The PDK used here is ASAP7 with modified .lib files: the timing, capacitance and power values were changed, while the .lef, .gds and wire RC files are unchanged. All results below are for the modified .lib, and differ from what the original PDK gives.

**config.mk**
```make
export PLATFORM = asap7
export DESIGN_NAME = midi_tx_scheduler
export DESIGN_NICKNAME = d
export VERILOG_FILES = /design/src/rtl/midi_tx_scheduler.sv
export SDC_FILE = /design/constraint.sdc
export NUM_CORES = 1
export LEC_CHECK = 0
export ABC_AREA = 1
export BUFFER_PORTS_ARGS = -buffer_cell BUFx2_ASAP7_75t_R
export CAP_MARGIN = 20
export CELL_PAD_IN_SITES_DETAIL_PLACEMENT = 0
export CELL_PAD_IN_SITES_GLOBAL_PLACEMENT = 1
export CORE_MARGIN = 0.75
export CORE_UTILIZATION = 46
export CORNER = WC
export CTS_BUF_LIST = BUFx16f_ASAP7_75t_R
export DETAILED_ROUTE_END_ITERATION = 6
export MAX_ROUTING_LAYER = M5
export PLACE_DENSITY = 0.91
export REMOVE_ABC_BUFFERS = 1
export SLEW_MARGIN = 15
export SYNTH_ARGS = -nofsm -noshare
export SYNTH_HDL_FRONTEND = slang
export SYNTH_SLANG_ARGS = --single-unit
export WC_NLDM_LIB_FILES = /design/modified/asap7sc7p5t_AO_RVT_SS_nldm_211120.lib /design/modified/asap7sc7p5t_INVBUF_RVT_SS_nldm_220122.lib /design/modified/asap7sc7p5t_OA_RVT_SS_nldm_211120.lib /design/modified/asap7sc7p5t_SIMPLE_RVT_SS_nldm_211120.lib /design/modified/asap7sc7p5t_SEQ_RVT_SS_nldm_220123.lib
```
**constraint.sdc**
```tcl
# times in ps, capacitances in fF
create_clock -name clk -period 1160 [get_ports clk]
set_input_delay 232 -clock clk [delete_from_list [all_inputs] [get_ports clk]]
set_output_delay 232 -clock clk [all_outputs]
set_load 0.5 [all_outputs]
```
**src/rtl/midi_tx_scheduler.sv**
```systemverilog
// Round-robin scheduler that shares one MIDI UART transmitter between N_REQ message sources.
// It latches a 3-byte message, then sends it byte by byte under uart_ready, with optional running status.
module midi_tx_scheduler #(
    parameter int N_REQ          = 4,
    parameter bit RUNNING_STATUS = 1'b1,
    parameter int RS_REFRESH     = 16
) (
    input  logic               clk,
    input  logic               rst,
    input  logic [N_REQ-1:0]   req,
    input  logic [8*N_REQ-1:0] status_in,
    input  logic [8*N_REQ-1:0] data1_in,
    input  logic [8*N_REQ-1:0] data2_in,
    output logic [N_REQ-1:0]   grant_ack,
    output logic [7:0]         midi_byte,
    output logic               midi_send,
    input  logic               uart_ready,
    output logic               busy
);

    localparam int PW = (N_REQ > 1) ? $clog2(N_REQ) : 1;

    typedef enum logic [2:0] {IDLE, S_STAT, S_D1, S_D2, GAP} state_t;

    state_t           r_state, w_state_n;
    state_t           r_ret, w_ret_n;
    logic [PW-1:0]    r_ptr, w_ptr_n;
    logic [7:0]       r_stat, w_stat_n;
    logic [7:0]       r_d1, w_d1_n;
    logic [7:0]       r_d2, w_d2_n;
    logic [7:0]       r_last_stat, w_last_stat_n;
    logic             r_ls_valid, w_ls_valid_n;
    logic [7:0]       r_rs_cnt, w_rs_cnt_n;
    logic [N_REQ-1:0] r_grant_ack, w_grant_ack_n;
    logic [7:0]       r_midi_byte, w_midi_byte_n;
    logic             r_midi_send, w_midi_send_n;
    logic             r_busy, w_busy_n;

    logic [7:0]       w_stat_arr [N_REQ];
    logic [7:0]       w_d1_arr   [N_REQ];
    logic [7:0]       w_d2_arr   [N_REQ];
    logic             w_found;
    logic [PW-1:0]    w_sel;
    logic [PW-1:0]    w_idx;
    logic [7:0]       w_sel_stat;
    logic             w_skip;

    always_comb begin
        for (int i = 0; i < N_REQ; i++) begin
            w_stat_arr[i] = status_in[8*i +: 8];
            w_d1_arr[i]   = data1_in[8*i +: 8];
            w_d2_arr[i]   = data2_in[8*i +: 8];
        end
    end

    // Round-robin search: first set request strictly after the last granted index, wrapping.
    always_comb begin
        w_found = 1'b0;
        w_sel   = '0;
        w_idx   = '0;
        for (int k = 1; k <= N_REQ; k++) begin
            w_idx = PW'((int'(r_ptr) + k) % N_REQ);
            if (!w_found && req[w_idx]) begin
                w_found = 1'b1;
                w_sel   = w_idx;
            end
        end
    end

    assign w_sel_stat = w_stat_arr[w_sel] | 8'h80;
    assign w_skip     = RUNNING_STATUS && r_ls_valid && (w_sel_stat == r_last_stat)
                        && (r_rs_cnt < 8'(RS_REFRESH));

    // NOTE: every variable gets its default before the case, so no path can infer a latch.
    always_comb begin
        w_state_n     = r_state;
        w_ret_n       = r_ret;
        w_ptr_n       = r_ptr;
        w_stat_n      = r_stat;
        w_d1_n        = r_d1;
        w_d2_n        = r_d2;
        w_last_stat_n = r_last_stat;
        w_ls_valid_n  = r_ls_valid;
        w_rs_cnt_n    = r_rs_cnt;
        w_grant_ack_n = '0;
        w_midi_byte_n = r_midi_byte;
        w_midi_send_n = 1'b0;
        w_busy_n      = r_busy;

        unique case (r_state)
            IDLE: begin
                w_busy_n = 1'b0;
                if (w_found) begin
                    w_stat_n              = w_sel_stat;
                    w_d1_n                = w_d1_arr[w_sel] & 8'h7F;
                    w_d2_n                = w_d2_arr[w_sel] & 8'h7F;
                    w_ptr_n               = w_sel;
                    w_grant_ack_n[w_sel]  = 1'b1;
                    w_busy_n              = 1'b1;
                    if (w_skip) begin
                        w_state_n  = S_D1;
                        w_rs_cnt_n = (r_rs_cnt == 8'hFF) ? r_rs_cnt : r_rs_cnt + 8'd1;
                    end else begin
                        w_state_n  = S_STAT;
                    end
                end
            end
            S_STAT: begin
                if (uart_ready) begin
                    w_midi_byte_n = r_stat;
                    w_midi_send_n = 1'b1;
                    w_last_stat_n = r_stat;
                    w_ls_valid_n  = 1'b1;
                    w_rs_cnt_n    = 8'd0;
                    w_ret_n       = S_D1;
                    w_state_n     = GAP;
                end
            end
            S_D1: begin
                if (uart_ready) begin
                    w_midi_byte_n = r_d1;
                    w_midi_send_n = 1'b1;
                    w_ret_n       = S_D2;
                    w_state_n     = GAP;
                end
            end
            S_D2: begin
                if (uart_ready) begin
                    w_midi_byte_n = r_d2;
                    w_midi_send_n = 1'b1;
                    w_ret_n       = IDLE;
                    w_state_n     = GAP;
                end
            end
            GAP: begin
                // One dead cycle after each strobe so a stale uart_ready cannot double-fire.
                w_state_n = r_ret;
                if (r_ret == IDLE) w_busy_n = 1'b0;
            end
            default: w_state_n = IDLE;
        endcase
    end

    // NOTE: sequential state uses non-blocking assignments only, so all registers update together.
    always_ff @(posedge clk or posedge rst) begin
        if (rst) begin
            r_state     <= IDLE;
            r_ret       <= IDLE;
            r_ptr       <= PW'(N_REQ - 1);
            r_stat      <= 8'd0;
            r_d1        <= 8'd0;
            r_d2        <= 8'd0;
            r_last_stat <= 8'd0;
            r_ls_valid  <= 1'b0;
            r_rs_cnt    <= 8'd0;
            r_grant_ack <= '0;
            r_midi_byte <= 8'd0;
            r_midi_send <= 1'b0;
            r_busy      <= 1'b0;
        end else begin
            r_state     <= w_state_n;
            r_ret       <= w_ret_n;
            r_ptr       <= w_ptr_n;
            r_stat      <= w_stat_n;
            r_d1        <= w_d1_n;
            r_d2        <= w_d2_n;
            r_last_stat <= w_last_stat_n;
            r_ls_valid  <= w_ls_valid_n;
            r_rs_cnt    <= w_rs_cnt_n;
            r_grant_ack <= w_grant_ack_n;
            r_midi_byte <= w_midi_byte_n;
            r_midi_send <= w_midi_send_n;
            r_busy      <= w_busy_n;
        end
    end

    assign grant_ack = r_grant_ack;
    assign midi_byte = r_midi_byte;
    assign midi_send = r_midi_send;
    assign busy      = r_busy;

endmodule

```
**asap7_excerpts/config.mk**
```make
# From asap7/config.mk (excerpt)
# A value set with ?= is a default, which the design's own settings replace.
export DONT_USE_CELLS          = *x1p*_ASAP7* *xp*_ASAP7*
export DONT_USE_CELLS          += SDF* ICG*
export MIN_ROUTING_LAYER       ?= M2
export MIN_CLK_ROUTING_LAYER   ?= M4
export MAX_ROUTING_LAYER       ?= M7
```
**asap7_excerpts/tech.lef**
```lef
# From asap7/lef/asap7_tech_1x_201209.lef (excerpt)
LAYER M2
  TYPE ROUTING ;
  DIRECTION HORIZONTAL ;
  WIDTH 0.018 ;
  PITCH 0.045 0.036 ;
END M2
LAYER M3
  TYPE ROUTING ;
  DIRECTION VERTICAL ;
  PITCH 0.036 ;
  WIDTH 0.018 ;
END M3
LAYER M4
  TYPE ROUTING ;
  DIRECTION HORIZONTAL ;
  PITCH 0.048 ;
  WIDTH 0.024 ;
END M4
LAYER M5
  TYPE ROUTING ;
  DIRECTION VERTICAL ;
  PITCH 0.048 ;
  WIDTH 0.024 ;
END M5
LAYER M6
  TYPE ROUTING ;
  DIRECTION HORIZONTAL ;
  PITCH 0.064 ;
  WIDTH 0.032 ;
END M6
LAYER M7
  TYPE ROUTING ;
  DIRECTION VERTICAL ;
  PITCH 0.064 ;
  WIDTH 0.032 ;
  TYPE ROUTING ;
  DIRECTION VERTICAL ;
END M7
# From asap7/lef/asap7sc7p5t_28_R_1x_220121a.lef (excerpt)
SITE asap7sc7p5t
  CLASS CORE ;
  SIZE 0.054 BY 0.270 ;
END asap7sc7p5t
```
**asap7_excerpts/setRC.tcl**
```tcl
# From asap7/setRC.tcl (excerpt)
# kohm/um and fF/um, for estimates until the routed wires are extracted.
set_layer_rc -layer M2 -resistance 4.62311E-02 -capacitance 1.84542E-01
set_layer_rc -layer M3 -resistance 3.63251E-02 -capacitance 1.53955E-01
set_layer_rc -layer M4 -resistance 2.03083E-02 -capacitance 1.89434E-01
set_layer_rc -layer M5 -resistance 1.93005E-02 -capacitance 1.71593E-01
set_layer_rc -layer M6 -resistance 1.18619E-02 -capacitance 1.76146E-01
set_layer_rc -layer M7 -resistance 1.25311E-02 -capacitance 1.47030E-01
set_wire_rc -signal -resistance 3.23151E-02 -capacitance 1.73323E-01
set_wire_rc -clock -resistance 5.13971E-02 -capacitance 1.44549E-01
```
**asap7_excerpts/modified/cells.lib**
```liberty
/* modified .lib: these are not the original PDK's values */
/* Excerpt of the modified library that the flow read. Cells: for some kinds of gate, the type with
   the most total area after synthesis (run 1). Some cells of the worst setup path after layout (run
   1) are included. Delay tables are given for some arcs of that path, cut to the rows and columns
   near its slews and loads. The other tables are samples, cut to their first index points. All
   files have the units and conditions of the first. Everything else is left out. */
/* /design/modified/asap7sc7p5t_AO_RVT_SS_nldm_211120.lib (modified) */
library (asap7sc7p5t_AO_RVT_SS_nldm_211120) {
  delay_model : table_lookup;
  capacitive_load_unit (1,ff);
  leakage_power_unit : "1pW";
  time_unit : "1ps";
  voltage_unit : "1V";
  nom_voltage : 0.63;
  lu_table_template (delay_template_7x7_x1) {
    variable_1 : input_net_transition;
    variable_2 : total_output_net_capacitance;
  }
  power_lut_template (power_template_7x7_x1) {
    variable_1 : input_transition_time;
    variable_2 : total_output_net_capacitance;
  }
  cell (AOI21x1_ASAP7_75t_R) {
    area : 0.11664;
    leakage_power () {
      value : 4485.75;
    }
    pin (Y) {
      direction : output;
      function : "(!A1 * !B) + (!A2 * !B)";
      timing () {
        related_pin : "A2";
        timing_sense : negative_unate;
        timing_type : combinational;
        cell_rise (delay_template_7x7_x1) {
          index_1 ("5, 10, 20, 40");
          index_2 ("0.36, 0.72, 1.44");
          values ( \
            "8.88274, 10.535, 13.8063", \
            "9.87433, 11.5405, 14.8229", \
            "11.661, 13.3637, 16.6452", \
            "14.1725, 16.2179, 20.02" \
          );
        }
      }
      internal_power () {
        related_pin : "B";
        when : "(!A1 * !A2)";
        rise_power (power_template_7x7_x1) {
          index_1 ("5, 10");
          index_2 ("0.36, 0.72, 1.44");
          values ( \
            "0.120391, 0.121865, 0.123299", \
            "0.118316, 0.119098, 0.121127" \
          );
        }
      }
    }
    pin (A1) {
      direction : input;
      capacitance : 0.864738;
    }
    pin (A2) {
      direction : input;
      capacitance : 0.743696;
    }
    pin (B) {
      direction : input;
      capacitance : 0.895734;
    }
  }
}
/* /design/modified/asap7sc7p5t_INVBUF_RVT_SS_nldm_220122.lib (modified) */
library (asap7sc7p5t_INVBUF_RVT_SS_nldm_211120) {
  lu_table_template (delay_template_7x7_x1) {
    variable_1 : input_net_transition;
    variable_2 : total_output_net_capacitance;
  }
  power_lut_template (power_template_7x7_x1) {
    variable_1 : input_transition_time;
    variable_2 : total_output_net_capacitance;
  }
  cell (BUFx2_ASAP7_75t_R) {
    area : 0.0729;
    leakage_power () {
      value : 2376.23;
    }
    pin (Y) {
      direction : output;
      function : "A";
      timing () {
        related_pin : "A";
        timing_sense : positive_unate;
        timing_type : combinational;
        cell_fall (delay_template_7x7_x1) {
          index_1 ("5, 10, 20");
          index_2 ("1.44, 2.88");
          values ( \
            "16.891, 19.7258", \
            "17.8987, 20.7244", \
            "20.1046, 22.9403" \
          );
        }
      }
    }
    pin (A) {
      direction : input;
      capacitance : 0.582475;
    }
  }
  cell (INVx1_ASAP7_75t_R) {
    area : 0.04374;
    leakage_power () {
      value : 1294.1;
    }
    pin (Y) {
      direction : output;
      function : "!A";
      timing () {
        related_pin : "A";
        timing_sense : negative_unate;
        timing_type : combinational;
        cell_rise (delay_template_7x7_x1) {
          index_1 ("5, 10, 20, 40");
          index_2 ("0.72, 1.44, 2.88, 5.76");
          values ( \
            "6.55778, 9.65138, 15.7599, 27.9275", \
            "7.72563, 10.8406, 16.9561, 29.1064", \
            "10.0386, 13.219, 19.3483, 31.4842", \
            "13.3107, 17.7053, 24.3578, 36.5289" \
          );
        }
      }
      internal_power () {
        related_pin : "A";
        rise_power (power_template_7x7_x1) {
          index_1 ("5, 10");
          index_2 ("0.72, 1.44, 2.88");
          values ( \
            "0.0651973, 0.0662038, 0.0669193", \
            "0.0633336, 0.0647682, 0.0656116" \
          );
        }
      }
    }
    pin (A) {
      direction : input;
      capacitance : 0.584554;
    }
  }
}
/* /design/modified/asap7sc7p5t_OA_RVT_SS_nldm_211120.lib (modified) */
library (asap7sc7p5t_OA_RVT_SS_nldm_211120) {
  lu_table_template (delay_template_7x7_x1) {
    variable_1 : input_net_transition;
    variable_2 : total_output_net_capacitance;
  }
  cell (OA22x2_ASAP7_75t_R) {
    area : 0.1458;
    leakage_power () {
      value : 5929.6;
    }
    pin (Y) {
      direction : output;
      function : "(A1 * B1) + (A1 * B2) + (A2 * B1) + (A2 * B2)";
      timing () {
        related_pin : "A1";
        timing_sense : positive_unate;
        timing_type : combinational;
        cell_rise (delay_template_7x7_x1) {
          index_1 ("5, 10, 20");
          index_2 ("1.44, 2.88, 5.76");
          values ( \
            "33.4944, 39.6742, 50.4519", \
            "35.1228, 41.3266, 52.0867", \
            "38.7249, 44.916, 55.6692" \
          );
        }
      }
    }
    pin (A1) {
      direction : input;
      capacitance : 0.631886;
    }
    pin (A2) {
      direction : input;
      capacitance : 0.679574;
    }
    pin (B1) {
      direction : input;
      capacitance : 0.575937;
    }
    pin (B2) {
      direction : input;
      capacitance : 0.641675;
    }
  }
}
/* /design/modified/asap7sc7p5t_SIMPLE_RVT_SS_nldm_211120.lib (modified) */
library (asap7sc7p5t_SIMPLE_RVT_SS_nldm_211120) {
  lu_table_template (delay_template_7x7_x1) {
    variable_1 : input_net_transition;
    variable_2 : total_output_net_capacitance;
  }
  cell (AND2x2_ASAP7_75t_R) {
    area : 0.08748;
    leakage_power () {
      value : 3613.54;
    }
    pin (Y) {
      direction : output;
      function : "(A * B)";
      timing () {
        related_pin : "A";
        timing_sense : positive_unate;
        timing_type : combinational;
        cell_rise (delay_template_7x7_x1) {
          index_1 ("5, 10, 20");
          index_2 ("1.44, 2.88, 5.76");
          values ( \
            "23.5152, 28.2303, 36.5349", \
            "24.7002, 29.413, 37.7234", \
            "26.8771, 31.5752, 39.8831" \
          );
        }
      }
    }
    pin (A) {
      direction : input;
      capacitance : 0.402746;
    }
    pin (B) {
      direction : input;
      capacitance : 0.441349;
    }
  }
  cell (NAND2x1_ASAP7_75t_R) {
    area : 0.08748;
    leakage_power () {
      value : 1438.06;
    }
    pin (Y) {
      direction : output;
      function : "(!A) + (!B)";
      timing () {
        related_pin : "B";
        timing_sense : negative_unate;
        timing_type : combinational;
        cell_fall (delay_template_7x7_x1) {
          index_1 ("5, 10, 20, 40");
          index_2 ("1.44, 2.88");
          values ( \
            "10.0819, 15.3649", \
            "11.4109, 16.6225", \
            "14.2034, 19.4116", \
            "18.5815, 25.0853" \
          );
        }
      }
    }
    pin (A) {
      direction : input;
      capacitance : 0.934148;
    }
    pin (B) {
      direction : input;
      capacitance : 0.933688;
    }
  }
  cell (NOR2x1_ASAP7_75t_R) {
    area : 0.08748;
    leakage_power () {
      value : 3327.22;
    }
    pin (Y) {
      direction : output;
      function : "(!A * !B)";
      timing () {
        related_pin : "B";
        timing_sense : negative_unate;
        timing_type : combinational;
        cell_rise (delay_template_7x7_x1) {
          index_1 ("20, 40");
          index_2 ("0.72, 1.44, 2.88");
          values ( \
            "14.2019, 18.2725, 26.3341", \
            "17.6242, 23.1012, 31.7859" \
          );
        }
      }
    }
    pin (A) {
      direction : input;
      capacitance : 1.00602;
    }
    pin (B) {
      direction : input;
      capacitance : 1.02255;
    }
  }
  cell (OR3x1_ASAP7_75t_R) {
    area : 0.08748;
    leakage_power () {
      value : 2319.36;
    }
    pin (Y) {
      direction : output;
      function : "(A) + (B) + (C)";
      timing () {
        related_pin : "A";
        timing_sense : positive_unate;
        timing_type : combinational;
        cell_rise (delay_template_7x7_x1) {
          index_1 ("5, 10");
          index_2 ("0.72, 1.44");
          values ( \
            "12.7055, 15.9243", \
            "13.8574, 17.092" \
          );
        }
      }
    }
    pin (A) {
      direction : input;
      capacitance : 0.516228;
    }
    pin (B) {
      direction : input;
      capacitance : 0.480249;
    }
    pin (C) {
      direction : input;
      capacitance : 0.480739;
    }
  }
  cell (TIEHIx1_ASAP7_75t_R) {
    area : 0.04374;
    leakage_power () {
      value : 2.22318;
    }
    pin (H) {
      direction : output;
      function : "1";
    }
  }
  cell (XNOR2x1_ASAP7_75t_R) {
    area : 0.17496;
    leakage_power () {
      value : 4985.44;
    }
    pin (Y) {
      direction : output;
      function : "(A * B) + (!A * !B)";
      timing () {
        related_pin : "A";
        timing_sense : positive_unate;
        timing_type : combinational;
        when : "B";
        cell_rise (delay_template_7x7_x1) {
          index_1 ("5, 10, 20");
          index_2 ("0.72, 1.44, 2.88");
          values ( \
            "22.4838, 25.1929, 29.6334", \
            "23.6267, 26.273, 30.876", \
            "26.3616, 28.9102, 33.4054" \
          );
        }
      }
    }
    pin (A) {
      direction : input;
      capacitance : 1.5742;
    }
    pin (B) {
      direction : input;
      capacitance : 1.58417;
    }
  }
}
/* /design/modified/asap7sc7p5t_SEQ_RVT_SS_nldm_220123.lib (modified) */
library (asap7sc7p5t_SEQ_RVT_SS_nldm_220123) {
  lu_table_template (delay_template_7x7) {
    variable_1 : input_net_transition;
    variable_2 : total_output_net_capacitance;
  }
  power_lut_template (passive_power_template_7x1) {
    variable_1 : input_transition_time;
  }
  cell (DFFASRHQNx1_ASAP7_75t_R) {
    area : 0.37908;
    leakage_power () {
      value : 8449.26;
    }
    pin (QN) {
      direction : output;
      function : "IQN";
      timing () {
        related_pin : "CLK";
        timing_sense : non_unate;
        timing_type : rising_edge;
        cell_rise (delay_template_7x7) {
          index_1 ("5, 10");
          index_2 ("0.72, 1.44, 2.88");
          values ( \
            "42.9843, 47.6189, 55.3039", \
            "44.0343, 48.6772, 56.36" \
          );
        }
      }
    }
    pin (CLK) {
      direction : input;
      capacitance : 0.442662;
      internal_power () {
        when : "(!D * !RESETN * !SETN * !QN)";
        rise_power (passive_power_template_7x1) {
          index_1 ("5, 10");
          values ( \
            "0.212268, 0.210696" \
          );
        }
      }
    }
    pin (D) {
      direction : input;
      capacitance : 0.538367;
    }
    pin (RESETN) {
      direction : input;
      capacitance : 0.718106;
    }
    pin (SETN) {
      direction : input;
      capacitance : 1.04694;
    }
    ff (IQN,IQNN) {
      clear : "!SETN";
      clocked_on : "CLK";
      next_state : "!D";
      preset : "!RESETN";
    }
  }
}
```
# results with the modified .lib
# [Cells and area after synthesis (run 1), for the excerpt's cell types]
[synth_cell_usage] cell_type="DFFASRHQNx1" count=60 area_um2=22.745
[synth_cell_usage] cell_type="INVx1" count=147 area_um2=6.430
[synth_cell_usage] cell_type="AOI21x1" count=53 area_um2=6.182
[synth_cell_usage] cell_type="NOR2x1" count=33 area_um2=2.887
[synth_cell_usage] cell_type="OA22x2" count=12 area_um2=1.750
[synth_cell_usage] cell_type="NAND2x1" count=13 area_um2=1.137
[synth_cell_usage] cell_type="BUFx2" count=15 area_um2=1.094
[synth_cell_usage] cell_type="AND2x2" count=9 area_um2=0.787
[synth_cell_usage] cell_type="OR3x1" count=8 area_um2=0.700
[synth_cell_usage] cell_type="XNOR2x1" count=1 area_um2=0.175
[synth_cell_usage] cell_type="TIEHIx1" count=1 area_um2=0.044
[synth_cell_usage] cell_type="types not in the excerpt (26)" count=157 area_um2=18.779
[synth_cell_usage] cell_type="total" count=509 area_um2=62.709

# [Slew, load and delay along the final worst setup path (run 1)]
# Extracted parasitics: loads include the wires, and delays are computed at the effective capacitance, not at the whole load.
[layout_path_start] kind="input -> register" input_arrival_ps=232.0
[layout_path_arcs] cell_type="BUFx2" pins="A->Y" edges="fall->fall" input_wire_delay_ps=0.0 in_slew_ps=0.1 fanout=2 load_cap_fF=1.22 cell_delay_ps=15.4 t_out_ps=247.5
[layout_path_arcs] cell_type="INVx1" pins="A->Y" edges="fall->rise" input_wire_delay_ps=0.1 in_slew_ps=8.4 fanout=1 load_cap_fF=1.05 cell_delay_ps=8.7 t_out_ps=256.3
[layout_path_arcs] cell_type="NAND2x1" pins="B->Y" edges="rise->fall" input_wire_delay_ps=0.1 in_slew_ps=12.6 fanout=2 load_cap_fF=2.86 cell_delay_ps=17.2 t_out_ps=273.6
[layout_path_arcs] cell_type="AOI22x1" pins="A1->Y" edges="fall->rise" input_wire_delay_ps=0.1 in_slew_ps=39.8 fanout=5 load_cap_fF=4.67 cell_delay_ps=37.6 t_out_ps=311.3
[layout_path_arcs] cell_type="AOI21x1" pins="B->Y" edges="rise->fall" input_wire_delay_ps=0.5 in_slew_ps=59.3 fanout=2 load_cap_fF=1.45 cell_delay_ps=19.6 t_out_ps=331.4
[layout_path_arcs] cell_type="AOI21x1" pins="A2->Y" edges="fall->rise" input_wire_delay_ps=0.1 in_slew_ps=20.3 fanout=1 load_cap_fF=0.68 cell_delay_ps=13.2 t_out_ps=344.7
[layout_path_arcs] cell_type="INVx1" pins="A->Y" edges="rise->fall" input_wire_delay_ps=0.1 in_slew_ps=16.4 fanout=1 load_cap_fF=0.78 cell_delay_ps=8.2 t_out_ps=352.9
[layout_path_arcs] cell_type="AOI211x1" pins="B->Y" edges="fall->rise" input_wire_delay_ps=0.1 in_slew_ps=8.2 fanout=13 load_cap_fF=13.67 cell_delay_ps=100.1 t_out_ps=453.1
[layout_path_arcs] cell_type="INVx2" pins="A->Y" edges="rise->fall" input_wire_delay_ps=1.4 in_slew_ps=221.7 fanout=12 load_cap_fF=11.92 cell_delay_ps=63.7 t_out_ps=518.2
[layout_path_arcs] cell_type="AOI21x1" pins="B->Y" edges="fall->rise" input_wire_delay_ps=2.0 in_slew_ps=75.1 fanout=2 load_cap_fF=1.70 cell_delay_ps=28.2 t_out_ps=548.4
[layout_path_arcs] cell_type="NOR2x1" pins="A->Y" edges="rise->fall" input_wire_delay_ps=0.2 in_slew_ps=35.2 fanout=2 load_cap_fF=2.45 cell_delay_ps=27.3 t_out_ps=576.0
[layout_path_arcs] cell_type="NOR2x1" pins="B->Y" edges="fall->rise" input_wire_delay_ps=0.2 in_slew_ps=32.2 fanout=1 load_cap_fF=0.60 cell_delay_ps=15.4 t_out_ps=591.6
[layout_path_arcs] cell_type="INVx1" pins="A->Y" edges="rise->fall" input_wire_delay_ps=0.0 in_slew_ps=18.6 fanout=1 load_cap_fF=0.78 cell_delay_ps=8.7 t_out_ps=600.3
[layout_path_arcs] cell_type="AOI21x1" pins="A2->Y" edges="fall->rise" input_wire_delay_ps=0.0 in_slew_ps=8.5 fanout=1 load_cap_fF=0.99 cell_delay_ps=12.5 t_out_ps=612.8
[layout_path_arcs] cell_type="NAND2x1" pins="B->Y" edges="rise->fall" input_wire_delay_ps=0.1 in_slew_ps=17.6 fanout=2 load_cap_fF=1.57 cell_delay_ps=13.9 t_out_ps=626.8
[layout_path_arcs] cell_type="INVx1" pins="A->Y" edges="fall->rise" input_wire_delay_ps=0.2 in_slew_ps=16.9 fanout=1 load_cap_fF=0.97 cell_delay_ps=10.4 t_out_ps=637.3
[layout_path_arcs] cell_type="AOI21x1" pins="A2->Y" edges="rise->fall" input_wire_delay_ps=0.1 in_slew_ps=12.8 fanout=2 load_cap_fF=3.09 cell_delay_ps=16.4 t_out_ps=653.8
[layout_path_arcs] cell_type="INVx1" pins="A->Y" edges="fall->rise" input_wire_delay_ps=0.5 in_slew_ps=26.4 fanout=6 load_cap_fF=5.67 cell_delay_ps=32.4 t_out_ps=686.7
[layout_path_arcs] cell_type="AOI21x1" pins="A2->Y" edges="rise->fall" input_wire_delay_ps=0.5 in_slew_ps=58.5 fanout=1 load_cap_fF=1.05 cell_delay_ps=16.6 t_out_ps=703.8
[layout_path_arcs] cell_type="AOI21x1" pins="B->Y" edges="fall->rise" input_wire_delay_ps=0.1 in_slew_ps=19.5 fanout=1 load_cap_fF=0.64 cell_delay_ps=13.3 t_out_ps=717.2
[layout_path_end] t_arrival_ps=717.3 required_ps=1175.9 slack_ps=458.6

# results with the modified .lib
==> impl_metrics.xml, run 1 <==
<?xml version="1.0" encoding="UTF-8"?>
<metrics>
  <group name="final_layout">
    <metric name="finalNetCount" unit="">767</metric>
    <metric name="layout-area-overhead-vs-synth" unit="%">22.4</metric>
    <metric name="fin_cells" unit="">755</metric>
    <metric name="count_of_filler_cells_inserted_in_the_layout" unit="">742</metric>
    <metric name="post_route_cells_drive_above_1_share" unit="">0.265</metric>
    <metric name="ff_latch_area" unit="um2">22.7</metric>
    <metric name="multi_input_comb_area" unit="um2">31.1</metric>
    <metric name="antenna_cells" unit="">0</metric>
    <metric name="final_design_area_no_fill" unit="um2">76.8</metric>
  </group>
  <group name="floorplan">
    <metric name="core_region_area" unit="um2">135</metric>
    <metric name="die_width" unit="um">13.2</metric>
    <metric name="fp.dieArea" unit="um2">174</metric>
    <metric name="start_util" unit="">0.463</metric>
    <metric name="die_height" unit="um">13.2</metric>
    <metric name="pin_count" unit="">117</metric>
    <metric name="core.rowCount" unit="">43</metric>
  </group>
  <group name="placement">
    <metric name="place.gp.congestion" unit="">0.634</metric>
    <metric name="standard_cell_area_after_detailed_placement" unit="um2">73.4</metric>
    <metric name="placed_cells" unit="">739</metric>
    <metric name="detailedPlacementHpwl" unit="um">940</metric>
    <metric name="numPortBuffers" unit="">104</metric>
  </group>
  <group name="clock_tree">
    <metric name="tritoncts" unit="">done</metric>
    <metric name="cts_resized" unit="">0</metric>
    <metric name="numCtsBuffers" unit="">9</metric>
    <metric name="clock-root-buffer" unit="">BUFx16f</metric>
    <metric name="clk_latency" unit="ps">40</metric>
    <metric name="cts_htree_levels" unit="">3</metric>
    <metric name="hold_buffers" unit="">0</metric>
    <metric name="cts_post_setup_buffers_inserted" unit="">0</metric>
    <metric name="cts.sink_count" unit="">60</metric>
    <metric name="clk_pin_slew_worst_paths" unit="ps">8</metric>
    <metric name="clockBufferDepth" unit="">2</metric>
  </group>
  <group name="logic_synthesis">
    <metric name="netlist-cell-type-count" unit="">37</metric>
    <metric name="synth.cells.most_frequent" unit="">INVx1, DFFASRHQNx1, AOI21x1</metric>
    <metric name="synthArstFlopShare" unit="">1.00</metric>
    <metric name="yosysWarningCount" unit="">1</metric>
    <metric name="synthesis.area_per_instance" unit="um2">0.123</metric>
    <metric name="synth.most_common_cell" unit="">INVx1</metric>
    <metric name="synth-main-ff-cell" unit="">DFFASRHQNx1</metric>
    <metric name="synth.top_cell.area_share" unit="">0.363</metric>
    <metric name="cells_after_synth" unit="">509</metric>
    <metric name="flip_flop_and_latch_count_after_synthesis" unit="">60</metric>
    <metric name="yosys-top-cells-area" unit="">DFFASRHQNx1, INVx1, AOI21x1</metric>
    <metric name="synth_seq_area_share" unit="">0.363</metric>
    <metric name="yosys.area.top_type" unit="">DFFASRHQNx1</metric>
    <metric name="netlist_area_before_placement" unit="um2">62.7</metric>
  </group>
  <group name="drt">
    <metric name="drcViolationCount" unit="">0</metric>
    <metric name="dr_total_vias" unit="">4698</metric>
    <metric name="antenna_left" unit="">0</metric>
    <metric name="routed_wire_length_per_instance" unit="um">1.60</metric>
    <metric name="drt_iter0_markers" unit="">135</metric>
    <metric name="detailed_route_wl" unit="um">1210</metric>
    <metric name="avgViaCountPerCell" unit="">6.22</metric>
    <metric name="first_pass_iters" unit="">3</metric>
  </group>
  <group name="critical_path">
    <metric name="critPathLaunchType" unit="">input pin</metric>
    <metric name="arrival_time_worst_endpoint" unit="ps">717</metric>
    <metric name="crit_path_end_kind" unit="">register</metric>
    <metric name="setup.worst_path.class" unit="">input pin to register</metric>
    <metric name="critical_path.max_fanout" unit="">13</metric>
    <metric name="cp_data_required_time" unit="ps">1176</metric>
  </group>
  <group name="outcome">
    <metric name="outcome" unit="">finished, final reports clean</metric>
  </group>
  <group name="global_routing">
    <metric name="via_count_of_the_first_global_routing_pass" unit="">4721</metric>
    <metric name="globalRoute.totalOverflow" unit="">0</metric>
    <metric name="grt.total_usage" unit="">0.117</metric>
    <metric name="grt_first_pass_wirelength" unit="um">2050</metric>
    <metric name="grt_start_max_net_pins" unit="">41</metric>
  </group>
  <group name="sta">
    <metric name="worst_clock_skew" unit="ps">3.54</metric>
    <metric name="final_hold_viol_count" unit="">0</metric>
    <metric name="setup_viol_count_final" unit="">0</metric>
    <metric name="rsz0062_at_grt" unit="">no</metric>
    <metric name="slew-limit-headroom" unit="">0.307</metric>
    <metric name="post-route-period-util" unit="">0.605</metric>
    <metric name="period_minus_slack" unit="ps">701</metric>
    <metric name="max_clock_freq" unit="GHz">1.43</metric>
    <metric name="worstMarginPinSlew" unit="ps">222</metric>
    <metric name="drv_slew" unit="">0</metric>
    <metric name="setup_tns" unit="ps">0</metric>
  </group>
  <group name="run">
    <metric name="max_cap_violations" unit="">0</metric>
  </group>
  <group name="hold_path">
    <metric name="timing.hold.worst.class" unit="">register to register</metric>
  </group>
</metrics>
-- critical path: stages --
cell	delay, ps
BUFx2	15
INVx1	9
NAND2x1	17
AOI22x1	38
AOI21x1	20
AOI21x1	13
INVx1	8
AOI211x1	100
INVx2	64
AOI21x1	28
NOR2x1	27
NOR2x1	15
INVx1	9
AOI21x1	12
NAND2x1	14
INVx1	10
AOI21x1	16
INVx1	32
AOI21x1	17
AOI21x1	13
-- path summary, 6_finish.rpt --
check	startpoint	to	slack, ps	cells after the start
min	r_ls_valid$_DFFE_PP0P_	r_ls_valid$_DFFE_PP0P_	47	1
min reg2reg	r_ls_valid$_DFFE_PP0P_	r_ls_valid$_DFFE_PP0P_	47	1
max reg2reg	r_ptr[0]$_DFFE_PP1P_	r_rs_cnt[6]$_DFFE_PP0P_	552	17
max in group asynchronous	rst	r_last_stat[3]$_DFFE_PP0P_	816	3
max	req[1]	r_rs_cnt[0]$_DFFE_PP0P_	459	20
min in group asynchronous	rst	busy$_DFFE_PP0P_	221	2
-- stage by stage --
stage | hold WS (ps) | util | setup WS [ps]
global placement | 46.7 | 0.542 | 432
floorplan | 44.8 | - | 509
CTS | 47.2 | 0.567 | 458
global route | 48.8 | 0.567 | 429
detailed placement | 46.7 | 0.542 | 423
finish | 46.8 | 0.567 | 459
-- cell families (layout without fill, tap and decap cells) --
group / Yosys count / after routing / synth area share
simple gates: 92 / 92 / 0.143
compound gates: 181 / 181 / 0.348
other cells: 1 / 60 / 0.000698
buf+inv: 173 / 274 / 0.141
xor+xnor: 2 / 2 / 0.00535
flops: 60 / 60 / 0.363
-- layer usage --
layer / wire, um / vias to the layer above / part of all wire / GRT usage
M1: - / 1888 / - / -
M2: 449 / 2486 / 0.37 / 0.188
M3: 617 / 250 / 0.51 / 0.192
M4: 95 / 74 / 0.078 / 0.0249
M5: 49 / 0 / 0.040 / 0.0285
M6: 0 / 0 / 0 / -
M7: 0 / - / 0 / -
-- state kept, by name (all words and copies together), names as in the netlist --
signal / cells
busy: 1
grant_ack: 4
midi_byte: 8
midi_send: 1
r_d1: 7
r_d2: 7
r_last_stat: 8
r_ls_valid: 1
r_ptr: 2
r_ret: 2
r_rs_cnt: 8
r_stat: 8
r_state: 3
-- final cells by class --
class | count | area share
Multi-Input combinational cell | 275 | 0.405
Sequential cell | 60 | 0.296
Timing Repair Buffer | 106 | 0.101
Inverter | 152 | 0.0879
Clock buffer | 9 | 0.0376
Tie cell | 60 | 0.0342
Tap cell | 86 | 0.0327
Clock inverter | 7 | 0.00570
-- placed cells by master, fill, tap and decap left out, drive strengths merged, types with 2 or more instances in the layout --
cell	n
AO21	48
AO22	19
NAND2	20
INV	159
TIEHI	60
AOI22	6
OA22	12
OR3	8
AOI21	53
OA21	10
AOI211	17
OR2	5
BUF	115
DFFASRHQN	60
AO32	3
OAI22	5
OR4	2
AO221	6
NOR2	37
AND3	9
AND2	10
Power of run 1 is left out: the tool's default activity adds up to more than one toggle a clock period on the data nets, which glitch-free logic cannot reach.
==> run 2: changes to the inputs <==
--- a/config.mk
+++ b/config.mk
@@ -11,12 +11,12 @@
 export CELL_PAD_IN_SITES_DETAIL_PLACEMENT = 0
 export CELL_PAD_IN_SITES_GLOBAL_PLACEMENT = 1
 export CORE_MARGIN = 0.75
-export CORE_UTILIZATION = 46
+export CORE_UTILIZATION = 38
 export CORNER = WC
 export CTS_BUF_LIST = BUFx16f_ASAP7_75t_R
 export DETAILED_ROUTE_END_ITERATION = 6
 export MAX_ROUTING_LAYER = M5
-export PLACE_DENSITY = 0.91
+export PLACE_DENSITY = 0.81
 export REMOVE_ABC_BUFFERS = 1
 export SLEW_MARGIN = 15
 export SYNTH_ARGS = -nofsm -noshare
==> constraint.sdc (replaced) <==
# times in ps, capacitances in fF
create_clock -name clk -period 587 [get_ports clk]
set_input_delay 117.4 -clock clk [delete_from_list [all_inputs] [get_ports clk]]
set_output_delay 117.4 -clock clk [all_outputs]
set_load 0.5 [all_outputs]
# results with the modified .lib
==> impl_metrics.xml, run 2 (synthesis gave the netlist of run 1 again) <==
<?xml version="1.0" encoding="UTF-8"?>
<metrics>
  <group name="outcome">
    <metric name="outcome" unit="">finished, final reports clean</metric>
  </group>
  <group name="placement">
    <metric name="place.gp.congestion" unit="">0.598</metric>
    <metric name="pre_cts_slack" unit="ps">55.2</metric>
    <metric name="numPortBuffers" unit="">104</metric>
    <metric name="detailedPlacementHpwl" unit="um">969</metric>
  </group>
  <group name="global_routing">
    <metric name="grt_first_pass_wirelength" unit="um">2090</metric>
    <metric name="globalRoute.totalOverflow" unit="">0</metric>
    <metric name="grt.total_usage" unit="">0.0987</metric>
    <metric name="via_count_of_the_first_global_routing_pass" unit="">4735</metric>
    <metric name="grt_start_max_net_pins" unit="">39</metric>
  </group>
  <group name="clock_tree">
    <metric name="cts_post_setup_buffers_inserted" unit="">0</metric>
    <metric name="cts_htree_levels" unit="">3</metric>
    <metric name="clock-root-buffer" unit="">BUFx16f</metric>
    <metric name="clk_pin_slew_worst_paths" unit="ps">9</metric>
    <metric name="numCtsBuffers" unit="">9</metric>
    <metric name="clk_latency" unit="ps">39</metric>
    <metric name="hold_buffers" unit="">0</metric>
    <metric name="cts_resized" unit="">0</metric>
    <metric name="clockBufferDepth" unit="">2</metric>
    <metric name="tritoncts" unit="">done</metric>
    <metric name="cts.sink_count" unit="">60</metric>
  </group>
  <group name="final_layout">
    <metric name="finalNetCount" unit="">770</metric>
    <metric name="layout-area-overhead-vs-synth" unit="%">23.2</metric>
    <metric name="layout.cells.most_common" unit="">INVx1</metric>
    <metric name="multi_input_comb_area" unit="um2">31.1</metric>
    <metric name="most_frequent_cells_in_the_layout" unit="">INVx1, BUFx2, DFFASRHQNx1, TIEHIx1, AOI21x1</metric>
    <metric name="antenna_cells" unit="">0</metric>
    <metric name="utilization" unit="">0.476</metric>
    <metric name="post_route_cells_drive_above_1_share" unit="">0.269</metric>
    <metric name="ff_latch_area" unit="um2">22.7</metric>
    <metric name="count_of_filler_cells_inserted_in_the_layout" unit="">886</metric>
  </group>
  <group name="floorplan">
    <metric name="start_util" unit="">0.386</metric>
    <metric name="pin_count" unit="">117</metric>
    <metric name="die_width" unit="um">14.3</metric>
    <metric name="core_region_area" unit="um2">162</metric>
    <metric name="fp.dieArea" unit="um2">206</metric>
    <metric name="die_height" unit="um">14.3</metric>
    <metric name="core.rowCount" unit="">47</metric>
  </group>
  <group name="drt">
    <metric name="top_signal_layer_used" unit="">M5</metric>
    <metric name="m4RoutedLength" unit="um">85</metric>
    <metric name="dr_total_vias" unit="">4689</metric>
    <metric name="drt_iter0_markers" unit="">81</metric>
    <metric name="drcViolationCount" unit="">0</metric>
    <metric name="first_pass_iters" unit="">3</metric>
    <metric name="antenna_left" unit="">0</metric>
    <metric name="wirelength_m2" unit="um">465</metric>
    <metric name="routed_wire_length_per_instance" unit="um">1.62</metric>
    <metric name="routed-wl-m3" unit="um">631</metric>
    <metric name="avgViaCountPerCell" unit="">6.12</metric>
    <metric name="detailed_route_wl" unit="um">1240</metric>
  </group>
  <group name="sta">
    <metric name="max_clock_freq" unit="GHz">1.92</metric>
    <metric name="final_hold_viol_count" unit="">0</metric>
    <metric name="setup_tns" unit="ps">0</metric>
    <metric name="setup_viol_count_final" unit="">0</metric>
    <metric name="slew-limit-headroom" unit="">0.458</metric>
    <metric name="period_minus_slack" unit="ps">521</metric>
    <metric name="worst_clock_skew" unit="ps">3.08</metric>
    <metric name="post-route-period-util" unit="">0.888</metric>
    <metric name="worstMarginPinSlew" unit="ps">173</metric>
    <metric name="rsz0062_at_grt" unit="">no</metric>
    <metric name="drv_slew" unit="">0</metric>
    <metric name="worst_slack" unit="ps">65.5</metric>
  </group>
  <group name="critical_path">
    <metric name="critPathLaunchType" unit="">register</metric>
    <metric name="crit_buf_inv" unit="">5</metric>
    <metric name="cp_top_family" unit="">simple AND/OR/NAND/NOR gates</metric>
    <metric name="cp_slowest_stage_delay" unit="ps">96</metric>
    <metric name="most_common_cell_on_crit_path" unit="">AOI21x1</metric>
    <metric name="arrival_time_worst_endpoint" unit="ps">539</metric>
    <metric name="crit_path_end_kind" unit="">register</metric>
    <metric name="critical_path.cell_chain" unit="">NAND2x1, AOI22x1, AOI21x1, INVx1, AND2x4, INVx3, AOI21x1, INVx1, AOI21x1, NOR2x1, NOR2x1, INVx1, AOI21x1, NAND2x1, INVx1, AOI21x1, NOR2x2, AOI21x1</metric>
    <metric name="setup.worst_path.class" unit="">register to register</metric>
    <metric name="critical_path.max_fanout" unit="">15</metric>
    <metric name="critPathSlowestCell" unit="">DFFASRHQNx1</metric>
    <metric name="cp_data_required_time" unit="ps">604</metric>
  </group>
  <group name="hold_path">
    <metric name="timing.hold.worst.class" unit="">register to register</metric>
  </group>
  <group name="run">
    <metric name="max_cap_violations" unit="">0</metric>
  </group>
</metrics>
## run 2: changes by cell type in the layout (fill, tap and decap cells not counted), sizes merged
cell	previous run	this run
BUF	115	118
## run 2: through the flow
step,hold WS (ps),instances,instance area (um2)
3_3_place_gp,46.7,750,74.0
3_5_place_dp,48.7,750,74.0
5_1_grt,51.1,766,77.3
6_report,49.0,766,77.3
2_1_floorplan,44.8,547,63.2
4_1_cts,48.9,766,77.3
## run 2: final cells by class
type	instances	share of cell area
multi-input cells	275	0.402
inverters	152	0.0874
tie cells	60	0.0340
clock inverters	7	0.00547
clock buffers	9	0.0374
well taps	94	0.0355
repair buffers	109	0.104
flip-flops and latches	60	0.294
## run 2: metal layers
| layer | track usage | vias to the layer above |
|---|---|---|
| M7 | - | - |
| M6 | - | 0 |
| M5 | 0.0228 | 0 |
| M4 | 0.0231 | 72 |
| M3 | 0.160 | 228 |
| M2 | 0.162 | 2495 |
| M1 | - | 1894 |
## run 2: path summary, 6_finish.rpt
path,slack (ps),end,cells after the start,start
worst max-delay path,66,r_rs_cnt[3]$_DFFE_PP0P_,18,r_ptr[0]$_DFFE_PP1P_
worst min-delay path,49,r_ls_valid$_DFFE_PP0P_,1,r_ls_valid$_DFFE_PP0P_
worst max register to register,66,r_rs_cnt[3]$_DFFE_PP0P_,18,r_ptr[0]$_DFFE_PP1P_
worst min register to register,49,r_ls_valid$_DFFE_PP0P_,1,r_ls_valid$_DFFE_PP0P_
max in group asynchronous,347,r_d1[2]$_DFFE_PP0P_,3,rst
min in group asynchronous,130,busy$_DFFE_PP0P_,2,rst
## run 2: worst register-to-register path: stages (launching register included)
cell and delay (ps):
DFFASRHQNx1 96, NAND2x1 53, AOI22x1 31, AOI21x1 24, INVx1 11, AND2x4 34
INVx3 37, AOI21x1 17, INVx1 11, AOI21x1 13, NOR2x1 27, NOR2x1 17
INVx1 10, AOI21x1 10, NAND2x1 17, INVx1 11, AOI21x1 22, NOR2x2 41
AOI21x1 19
Power of run 2 is left out for the same reason.
